===== src/rtl/noc_pkg.sv =====
// Shared NoC flit definitions: flit type encoding and packet-framing FSM states,
// common to the send- and receive-side link blocks.
package noc_pkg;

  localparam int FLIT_TYPE_W = 2;

  typedef enum logic [FLIT_TYPE_W-1:0] {
    FLIT_BODY   = 2'b00,
    FLIT_TAIL   = 2'b01,
    FLIT_HEAD   = 2'b10,
    FLIT_SINGLE = 2'b11
  } flit_type_e;

  typedef enum logic {
    ST_IDLE   = 1'b0,
    ST_PACKET = 1'b1
  } pkt_state_e;

  // HEAD and SINGLE both open a new packet; BODY and TAIL only continue one.
  function automatic logic is_pkt_start(input flit_type_e t);
    return (t == FLIT_HEAD) || (t == FLIT_SINGLE);
  endfunction

endpackage


===== src/rtl/flit_sender.sv =====
// Pops flits from a FWFT buffer into a one-deep registered link stage and tracks packet framing.
// Define FLIT_SENDER_PKT_CHECK_EN to build the sticky out-of-sequence error detector.
module flit_sender
  import noc_pkg::*;
#(
  parameter int DATA_WIDTH  = 32,
  parameter int TYPE_WIDTH  = 2,
  parameter int COUNT_WIDTH = 8
) (
  input  logic                   clk,
  input  logic                   rst,
  input  logic                   fifo_empty,
  output logic                   fifo_rd_en,
  input  logic [DATA_WIDTH-1:0]  fifo_dout,
  output logic [DATA_WIDTH-1:0]  data_out,
  output logic                   valid_out,
  input  logic                   ready_in,
  output logic                   pkt_active,
  output logic [COUNT_WIDTH-1:0] flit_count,
  output logic                   error
);

  pkt_state_e             state_q, state_d;
  logic [DATA_WIDTH-1:0]  data_q,  data_d;
  logic                   valid_q, valid_d;
  logic [COUNT_WIDTH-1:0] count_q, count_d;

  logic [TYPE_WIDTH-1:0]  type_field;
  flit_type_e             ftype;

  function automatic logic [COUNT_WIDTH-1:0] sat_inc(input logic [COUNT_WIDTH-1:0] v);
    return (&v) ? v : v + COUNT_WIDTH'(1);
  endfunction

  assign type_field = fifo_dout[DATA_WIDTH-1 -: TYPE_WIDTH];
  assign ftype      = flit_type_e'(type_field[TYPE_WIDTH-1 -: FLIT_TYPE_W]);

  // Pop whenever the output stage is empty or being drained this cycle.
  assign fifo_rd_en = rst & ~fifo_empty & (~valid_q | ready_in);

  always_comb begin
    state_d = state_q;
    data_d  = data_q;
    valid_d = valid_q;
    count_d = count_q;
    if (fifo_rd_en) begin
      data_d  = fifo_dout;
      valid_d = 1'b1;
      case (ftype)
        FLIT_HEAD: begin
          state_d = ST_PACKET;
          count_d = COUNT_WIDTH'(1);
        end
        FLIT_SINGLE: begin
          state_d = ST_IDLE;
          count_d = COUNT_WIDTH'(1);
        end
        default: begin
          // Stray BODY/TAIL in IDLE is forwarded but does not touch framing state.
          if (state_q == ST_PACKET) begin
            count_d = sat_inc(count_q);
            if (ftype == FLIT_TAIL) state_d = ST_IDLE;
          end
        end
      endcase
    end else if (ready_in) begin
      valid_d = 1'b0;
    end
  end

  always_ff @(posedge clk or negedge rst) begin
    if (!rst) begin
      state_q <= ST_IDLE;
      data_q  <= '0;
      valid_q <= 1'b0;
      count_q <= '0;
    end else begin
      state_q <= state_d;
      data_q  <= data_d;
      valid_q <= valid_d;
      count_q <= count_d;
    end
  end

  assign data_out   = data_q;
  assign valid_out  = valid_q;
  assign flit_count = count_q;
  assign pkt_active = (state_q == ST_PACKET);

`ifdef FLIT_SENDER_PKT_CHECK_EN
  logic oos;
  logic err_q, err_d;

  // Out of sequence: a packet start while in PACKET, or a continuation while IDLE.
  assign oos   = fifo_rd_en & (is_pkt_start(ftype) == (state_q == ST_PACKET));
  assign err_d = err_q | oos;

  always_ff @(posedge clk or negedge rst) begin
    if (!rst) err_q <= 1'b0;
    else      err_q <= err_d;
  end

  assign error = err_q;
`else
  assign error = 1'b0;
`endif

endmodule

===== config.mk =====
export PLATFORM = ihp-sg13g2
export DESIGN_NAME = flit_sender
export DESIGN_NICKNAME = d
export VERILOG_FILES = /design/src/rtl/noc_pkg.sv /design/src/rtl/flit_sender.sv
export SDC_FILE = /design/constraint.sdc
export NUM_CORES = 1
export LEC_CHECK = 0
export ABC_AREA = 1
export BUFFER_PORTS_ARGS = -buffer_cell sg13g2_buf_2
export CORE_UTILIZATION = 44
export DETAILED_ROUTE_END_ITERATION = 8
export GPL_TIMING_DRIVEN = 1
export HOLD_SLACK_MARGIN = 0.02
export PLACE_DENSITY = 0.78
export SETUP_SLACK_MARGIN = 0.1
export SLEW_MARGIN = 20
export SYNTH_ARGS = -nofsm -noshare
export SYNTH_HDL_FRONTEND = slang
export SYNTH_SLANG_ARGS = --single-unit

===== constraint.sdc =====
create_clock -name clk -period 1.1 [get_ports clk]
set_input_delay 0.055 -clock clk [delete_from_list [all_inputs] [get_ports clk]]
set_output_delay 0.055 -clock clk [all_outputs]
set_load 0.01 [all_outputs]

# Word-level counts from Yosys, hierarchy flattened
# Cells that the tools add are included.
# totals
ff_bits,42
latch_bits,0
ramBits,0
romBits,0
inputBits,36
output_inout_bits,44
word_cells,27
n_memories,0
# classes
n_addsub,1
n_mul,0
div,0
magnitude_cmp,0
eq_ne,4
shifts,0
muxes,8
bitwise_logic,5
n_reduce_logical,5
# ops
op,count
8-bit two-way mux,3
"8-bit by 1-bit adder with 8-bit output, second input constant",1
8-bit AND reduction,1
"2-bit equality test, second input constant",2
1-bit two-way mux,4
2-bit nonzero test,2
3-bit AND reduction,1
1-bit bitwise AND,2
"2-bit by 1-bit equality test with 1-bit output, second input constant",1
"2-bit != test, second input constant",1
1-bit inverter,2
1-bit one-hot mux with 2 select lines,1
2-bit OR reduction,1
1-bit bitwise OR,1

# Logic depth before layout (Yosys ltp)
# Gate-level depths: netlist (run 1).
# depth
depth_word,4
ltp_mapped,7
mapped_depth_nobuf,7

# Worst setup path after synthesis (run 1)
# No wires, ideal clock.
# synth_path
path_kind,register to register
startpoint,reg count_q[0] (netlist: flit_count[0])
endpoint,reg count_q[5] (netlist: flit_count[5])
setup_ns,0.117
arrival_ns,0.950
required_ns,0.983
slack_ns,0.033
stages_incl_launch_ff,7
path_buffers,0
period_less_slack_ns,1.067
cell_sequence,dfrbpq_1 nand3_1 nor3_2 nand4_1 nand2_2 nand2_1 nand2_1
# synth_between
elab_chain_cells,4
word_cells_on_any_way,7
cone_classes,add/sub: 1; eq/ne: 1; mux: 3; reduce/logical: 2
# synth_lines
element,line_no,source
"start, declared",flit_sender.sv:26,"logic [COUNT_WIDTH-1:0] count_q, count_d;"
"start signal, assigned",flit_sender.sv:81,count_q <= count_d;
8-bit by 1-bit adder with 8-bit output,flit_sender.sv:32,return (&v) ? v : v + COUNT_WIDTH'(1);
8-bit two-way mux,flit_sender.sv:32,
8-bit two-way mux,flit_sender.sv:60,if (state_q == ST_PACKET) begin
8-bit two-way mux,flit_sender.sv:49,case (ftype)
# Several ways; a longest one is shown, not always the timed one. The select of a mux whose other input is x is not followed.
# A chain may end at the register's enable or synchronous reset.

# Final worst setup path (run 1)
# layout_path
startpoint,reg count_q[1] (netlist: flit_count[1])
endpoint,reg count_q[4] (netlist: flit_count[4])
# Same word-level chain as after synthesis.

==> impl_results.md, run 1 <==
- Status: finished, final reports clean
- Top cells by area, synth: dfrbpq_1, mux2_1, nand2_1
- Final hold vios: 0
- Hold WS: 36.5 ps
- Sw frac: 19.0%
- Die Wd: 120 um
- All-Layer GR Usage: 6.60%
- Vias: 1,519
- Combinational Power Share: 17.1%
- Max cap viols: 0
- Core footprint: 7030 sq um
- CP endpoint kind: flop
- Antenna diodes: 0
- WL Metal3: 3290 um
- Global-route wire length before repair: 10,100 um
- Max-fanout violation count: 0
- Min cycle time layout: 950 ps
- Layout area overhead: 48.6%
- Post-synth top area cell: dfrbpq_1
- Fillcell total: 323
- Ys flop type: dfrbpq_1
- Maximum clock frequency: 1050 MHz
- Critical path class: flop to flop
- Htree depth: 3
- DR iter-0 viols: 68
- Net Sw Power: 719 uW
- Slew margin rel.: 91.3%
- Clock share of power: 18.1%
- Drt total wl: 7510 um
- Internal: 3.06 mW
- Std cell rows: 22
- Antenna viol nets, final: 0
- Remaining global-route overflow: 0
- Synth warn: 1
- Top cell type's share of synthesized area: 64.4%
- DP HPWL: 5230 um
- Seq. cell area: 2060 sq um
- Root Buffer: buf_4
- Routed wl Metal4: 66 um
- Total I/O pin count: 80
- Syn Nets: 181
- Synthesized cell area: 3200 sq um
- Syn Area/Cell: 22.0 sq um
- Worst Tran Pin Value: 219 ps
- Worst-path maximum fanout: 5
- Largest net degree at the start of global routing: 9
- CTS tree: built
- Clock transition at path regs: 40 ps
- Router iterations before antenna repair: 4
- Multi-input gate area: 1060 sq um
- Drt drc: 0
- Share of cells above drive strength 1: 35.6%
- Startpoint Class: flop
- Nets@finish: 320
- Setup violators final: 0
- Seq/Total Area, Yosys: 64.4%
- Top cells by count, synth: dfrbpq_1, mux2_1, nand2_1, inv_1, nand3_1
- Initial Utilization: 45.5%
- Leak: 184 nW
- VDD IR max: 0.00488 V
- Pwr Density: 797 nW/um^2
- Clock sinks: 42
- Avg WL per Cell: 26.0 um
- Tap Count: 0
- Synth Instances: 145
- Min-Delay Path Class: primary input to flop
- Die H: 120 um
- Vias per cell: 5.26
- Crit path required time: 1210 ps
- Critical path arrival: 1060 ps
- Max Root-Sink Buffers: 2
- Crit share post-route: 86.3%
- Worst Skew: 4.02 ps
- CTS buffer count: 9
- Sequential power share: 64.9%
- RePlAce Congestion: 0.490
- Max-slew violations: 0
- Clk Latency, worst-skew pair: 230 ps
- Antenna violations before repair: 0
- Die ar.: 14,500 sq um
- Top-count cell post-synth: dfrbpq_1
- Number of global-route vias before repair: 1,528
- #FFs+latches synth: 42
- Final setup TNS: 0 ps
- RSZ-0062 raised after global routing: yes
- # port buffers: 78
- Synth cell types: 17
- WL Metal2: 4160 um
flip-flops by register name, summed over array words and instances (netlist names):
signal	flops
data_out	32
flit_count	8
pkt_active	1
valid_out	1
worst max-delay path, cell delays in order, from the launching register on:
cell and delay [ps]:
dfrbpq_2 210, nand2_1 90, nor3_2 110, buf_1 100, nor2_1 40, nor3_1 110
nand3_1 120, nand2_1 50
metrics by stage:
stage	instance area, sq um	instances	setup slack [ps]	util (%)	power (mW)
after floorplan	3200	145	41.0	-	2.71
after CTS	4450	266	107	63.4	3.75
after detailed placement	4010	234	96.8	57.1	3.04
final	4750	289	150	67.6	3.78
after global placement	4010	234	117	57.1	3.03
after global routing	4750	289	73.4	67.6	3.93
power groups by stage:
stage          combinational, mW  clock [mW]  sequential (mW)
2_1_floorplan              0.194           0             2.52
3_3_place_gp               0.558           0             2.47
3_5_place_dp               0.561           0             2.48
4_1_cts                    0.603       0.693             2.46
5_1_grt                    0.699       0.756             2.47
6_report                   0.646       0.683             2.45
area by class of cell:
cell class,instances,area share [%]
clock buffer,10,2.90
clock inverter,6,0.688
inverter,11,1.26
multi-input combinational,87,22.3
sequential,42,43.4
tie,1,0.153
timing repair buffer,132,29.2
path summary, 6_finish.rpt:
path                               start            end  slack, ps  depth (start not counted)
min                        fifo_dout[15]   data_out[15]         40                          2
min in group asynchronous            rst   data_out[10]        210                          2
max in group asynchronous            rst   data_out[23]        550                          3
max                        flit_count[1]  flit_count[4]        150                          7
min reg2reg                 data_out[31]   data_out[31]        310                          2
max reg2reg                flit_count[1]  flit_count[4]        150                          7
per-layer routing:
layer	GRT usage (%)	vias up	share of wire, %
Metal1	-	803	-
Metal2	16.6	698	55
Metal3	10.5	18	44
Metal4	0	0	0.88
Metal5	0	-	0
placed cells by master, fill, tap and decap left out, drive strengths merged, types with 5 or more instances in the layout:
cell / count
dlygate4sd3: 29
nor3: 6
nor2: 5
mux2: 31
inv: 17
dfrbpq: 42
buf: 113
nand3: 6
nand2: 25
nor2b: 5
what timing repair did:
action                                 in CTS  in global routing
pin swaps                                   0                  3
gates resized for setup                     3                  3
setup endpoints to repair                   7                 17
endpoints found under the hold margin      17                 13
setup buffers                               0                 10
hold buffers                               16                 13
cell families after synthesis:
| family | synth area share [%] |
|---|---|
| other cells | 0.227 |
| simple gates | 13.3 |
| buf+inv | 2.78 |
| flops | 64.4 |
| mux | 17.6 |
| compound gates | 1.70 |
No activity file was read; power rests on OpenSTA's default activity.
==> inputs of run 2 (changes only) <==
==> constraint.sdc (replaced) <==
create_clock -name clk -period 1.1 [get_ports clk]
set_input_delay 0.165 -clock clk [delete_from_list [all_inputs] [get_ports clk]]
set_output_delay 0.165 -clock clk [all_outputs]
set_load 0.01 [all_outputs]
==> run 2 against run 1 <==
Net effect:
- sequential cell count is the same
- worst setup slack worse by 46 ps
- critical path depth grew 1
- clock power fell by 5.9%
- count of clock-buffer cells in the layout decreased by 1
- cell area down 8.1%
- routed wire length decreased by 15%
- utilization down 5.5 points
- maximum frequency down 4.6%
- via count decreased by 11%
- critical endpoint unchanged
- largest cell class unchanged
- largest power group unchanged
==> impl_results.md, run 2 (synthesized netlist as in run 1, its figures left out) <==
- Worst-path maximum fanout: 4
- CTS tree: built
- Drt total wl: 6400 um
- Fillcell total: 372
- Tap Count: 0
- Htree depth: 3
- # port buffers: 78
- Clock sinks: 42
- Crit path required time: 1200 ps
- Max reg flops: 32
- Cell area after layout: 4360 sq um
- All-Layer GR Usage: 6.03%
- Global-route wire length before repair: 9440 um
- Die H: 120 um
- Vias per cell: 5.10
- Pwr Density: 848 nW/um^2
- Die ar.: 14,500 sq um
- Commonest non-fill, non-tap cell in the layout: buf_2
- Worst Tran Pin Value: 218 ps
- Layout area overhead: 36.6%
- Core footprint: 7030 sq um
- Multi-input gate area: 1060 sq um
- Seq. cell area: 2060 sq um
- Number of global-route vias before repair: 1,462
- Crit share post-route: 90.5%
- RePlAce Congestion: 0.504
- Min-Delay Path Class: primary input to flop
- VDD IR max: 0.00487 V
- Vias: 1,347
- DR iter-0 viols: 76
- Worst Skew: 3.01 ps
- Avg WL per Cell: 24.3 um
- Drt drc: 0
- Share of cells above drive strength 1: 40.2%
- Max-slew violations: 0
- Router iterations before antenna repair: 4
- Most frequent cells in the layout: buf_2, dfrbpq_1, mux2_1, buf_1, nand2_1
- Max cap viols: 0
- Critical path class: flop to flop
- Antenna violations before repair: 0
- CP endpoint kind: flop
- Slew margin rel.: 91.3%
- Clk Latency, worst-skew pair: 220 ps
- Antenna viol nets, final: 0
- Std cell rows: 22
- Maximum clock frequency: 1000 MHz
- Largest net degree at the start of global routing: 9
- DP HPWL: 5110 um
- Critical path arrival: 1100 ps
- Max Root-Sink Buffers: 2
- Status: finished, final reports clean
- Leak: 193 nW
- Startpoint Class: flop
- Final setup TNS: 0 ps
- Fin util: 62.1%
- Min cycle time layout: 995 ps
- Initial Utilization: 45.5%
- CTS buffer count: 9
- Total I/O pin count: 80
- Setup violators final: 0
- Antenna diodes: 0
- Die Wd: 120 um
- Clock transition at path regs: 40 ps
- RSZ-0062 raised after global routing: yes
- Area post-placement: 4030 sq um
- Nets@finish: 296
- Root Buffer: buf_4
- Max-fanout violation count: 0
- Remaining global-route overflow: 0
- Final hold vios: 0
## run 2: changes by cell type in the layout (fill, tap and decap cells not counted), sizes merged
cell / before / now
buf: 113 / 117
dlygate4sd3: 29 / 0
## run 2: timing repair
item	in CTS	in global routing
cloned	0	0
setup endpoints to repair	7	23
hold buffers	0	0
setup buffers	4	9
resized for setup	5	7
pin swaps	4	3
## run 2: area by class of cell
type                            count  area share [%]
Multi-Input combinational cell     87            24.3
Sequential cell                    42            47.3
Clock inverter                      6           0.748
Tie cell                            1           0.166
Clock buffer                        9            2.99
Timing Repair Buffer              108            23.1
Inverter                           11            1.41
## run 2: report_power, final
part / switching [mW] / total [mW] / internal [mW]
registers: 0.0859 / 2.45 / 2.36
logic: 0.266 / 0.605 / 0.339
clock network: 0.327 / 0.643 / 0.317
## run 2: worst paths after layout
| kind | from | endpoint | slack (ps) | depth (start not counted) |
|---|---|---|---|---|
| setup reg to reg | flit_count[1] | flit_count[4] | 100 | 8 |
| setup / recovery | flit_count[1] | flit_count[4] | 100 | 8 |
| hold / removal | fifo_dout[30] | pkt_active | 100 | 2 |
| min in group asynchronous | rst | flit_count[0] | 310 | 2 |
| max in group asynchronous | rst | data_out[15] | 260 | 4 |
| hold reg to reg | data_out[31] | data_out[31] | 310 | 2 |
## run 2: through the flow
step	instances	total power, mW	hold slack [ps]	worst slack [ps]
after global routing	264	3.84	83.7	25.2
final	264	3.70	99.7	105
after detailed placement	236	3.04	299	34.1
after global placement	236	3.03	296	45.8
after CTS	255	3.69	86.7	119
after floorplan	145	2.71	244	41.0
## run 2: metal layers
metal / routed length [um] / part of all wire [%] / up-vias / global-route usage (%)
Metal1: - / - / 756 / -
Metal2: 3220 / 50 / 575 / 13.3
Metal3: 3150 / 49 / 16 / 11.0
Metal5: 0 / 0 / - / 0
Metal4: 36 / 0.56 / 0 / 0
## run 2: critical path, cell delays in order (launching register included)
cell and delay, ps:
dfrbpq_2 210, buf_1 100, nand2_2 70, nor3_2 140, buf_1 100, nor2_1 30
nor3_1 90, nand3_1 100, nand2_1 50
==> inputs of run 3 (changes only) <==
--- a/config.mk
+++ b/config.mk
@@ -7,7 +7,9 @@
 export LEC_CHECK = 0
 export ABC_AREA = 1
 export BUFFER_PORTS_ARGS = -buffer_cell sg13g2_buf_2
+export CORE_ASPECT_RATIO = 0.9
 export CORE_UTILIZATION = 44
+export CTS_BUF_LIST = sg13g2_buf_16
 export DETAILED_ROUTE_END_ITERATION = 8
 export GPL_TIMING_DRIVEN = 1
 export HOLD_SLACK_MARGIN = 0.02
==> run 3 against run 2 <==
Net effect:
- routed wire length is essentially flat
- sequential power is essentially flat
- maximum frequency grew 3.7%
- total power grew 28%
- largest cell class unchanged
==> impl_results.md, run 3 (synthesized netlist as in run 1, its figures left out) <==
- CP endpoint kind: flop
- Power Total: 4.75 mW
- FF-to-FF End: flit_count[0]
- DR iter-0 viols: 74
- RSZ-0062 raised after global routing: yes
- Number of global-route vias before repair: 1,482
- Routed wl Metal4: 25 um
- Startpoint Class: flop
- Die Wd: 125 um
- CTS hold repair buffers: 0
- Nets@finish: 287
- RePlAce Congestion: 0.537
- Core footprint: 7090 sq um
- Worst-case reg-to-reg path depth: 6
- Initial Utilization: 45.1%
- Vias per cell: 5.21
- Die H: 116 um
- Share of cells above drive strength 1: 40.6%
- # port buffers: 78
- Max Root-Sink Buffers: 2
- Min cycle time layout: 960 ps
- Commonest non-fill, non-tap cell in the layout: buf_2
- Antenna diodes: 0
- Total I/O pin count: 80
- Router iterations before antenna repair: 4
- Std cell rows: 21
- Maximum clock frequency: 1040 MHz
- Max reg flops: 32
- Reg-to-Reg Start: flit_count[2]
- Worst Skew: 1.62 ps
- WL Metal2: 3340 um
- Htree depth: 3
- Pwr Density: 1030 nW/um^2
- Antenna viol nets, final: 0
- Critical path class: flop to flop
- Critical path arrival: 1000 ps
- Clk Latency, worst-skew pair: 160 ps
- Largest net degree at the start of global routing: 9
- CTS buffer count: 9
- Final hold vios: 0
- Max cap viols: 0
- Fin util: 64.8%
- Slew margin rel.: 90.9%
- Max-fanout violation count: 0
- Tap Count: 0
- Clock transition at path regs: 20 ps
- Min-Delay Path Class: primary input to flop
- Global-route wire length before repair: 9700 um
- Status: finished, final reports clean
- Drt drc: 0
- Crit path required time: 1140 ps
- Remaining global-route overflow: 0
- Critical path endpoint: flit_count[0]
- CTS tree: built
- Worst Tran Pin Value: 228 ps
- Setup violators final: 0
- Vias: 1,333
- Worst-path maximum fanout: 5
- Most frequent cells in the layout: buf_2, dfrbpq_1, mux2_1, nand2_1, inv_1
- Max-slew violations: 0
- VDD IR max: 0.0126 V
- Clock sinks: 42
- Antenna violations before repair: 0
- Crit share post-route: 87.2%
- Drt total wl: 6410 um
- Final setup TNS: 0 ps
- WL Metal3: 3040 um
- Die ar.: 14,500 sq um
- Worst reg-to-reg setup slack: 140 ps
- DP HPWL: 5150 um
- Layout area overhead: 43.7%
- Leak: 196 nW
- All-Layer GR Usage: 6.06%
- CP Launch Point: flit_count[2]
- Avg WL per Cell: 25.0 um
- Root Buffer: buf_16
[run 3: cell types whose count changed in the layout (fill, tap and decap cells not counted), sizes merged]
cell	delta
buf	-9
inv	+1
[run 3: final cells by class]
type                            count  area (sq um)
Fill cell                         336          2490
Sequential cell                    42          2060
Multi-Input combinational cell     87          1050
Timing Repair Buffer               99           962
Clock buffer                        9           408
Inverter                           11          59.9
Clock inverter                      7          38.1
Tie cell                            1          7.26
[run 3: per-stage QoR]
| stage | hold slack (ps) | area, sq um | setup slack (ps) | cells |
|---|---|---|---|---|
| final | 166 | 4590 | 140 | 256 |
| after global routing | 173 | 4590 | 15.5 | 256 |
| after CTS | 154 | 4540 | 104 | 251 |
| after detailed placement | 307 | 4090 | 36.5 | 235 |
| after global placement | 304 | 4090 | 34.0 | 235 |
| after floorplan | 244 | 3200 | 41.0 | 145 |
[run 3: worst min-delay path by stage]
stage / cells past startpoint / from / slack (ps) / to
2_1_floorplan: 1 / fifo_dout[31] / 240 / flit_count[7]
3_3_place_gp: 2 / data_out[31] / 300 / data_out[31]
3_5_place_dp: 2 / flit_count[2] / 310 / flit_count[2]
4_1_cts: 2 / fifo_dout[30] / 150 / pkt_active
5_1_grt: 2 / fifo_dout[30] / 170 / pkt_active
6_report: 2 / fifo_dout[30] / 170 / pkt_active
[run 3: repair_timing]
item	CTS	global route
pin swaps	1	3
setup endpoints to repair	5	8
setup buffers	0	5
gates resized for setup	1	4
[run 3: power by group]
group          internal [mW]  total (mW)  switching (mW)
Clock                   1.21        1.69           0.482
Sequential              2.38        2.47          0.0970
Combinational          0.336       0.588           0.252
[run 3: critical path, cell delays in order, from the launching register on]
cell	delay, ps
dfrbpq_2	200
nand3_1	120
nor3_2	100
nand4_1	180
buf_2	140
nand3_1	50
nand2_1	50
[run 3: per-layer routing]
layer | GRT usage, % | part of all wire (%) | vias up
Metal2 | 14.7 | 52 | 584
Metal4 | 0 | 0.39 | 0
Metal5 | 0 | 0 | -
Metal3 | 10.1 | 47 | 8
Metal1 | - | - | 741
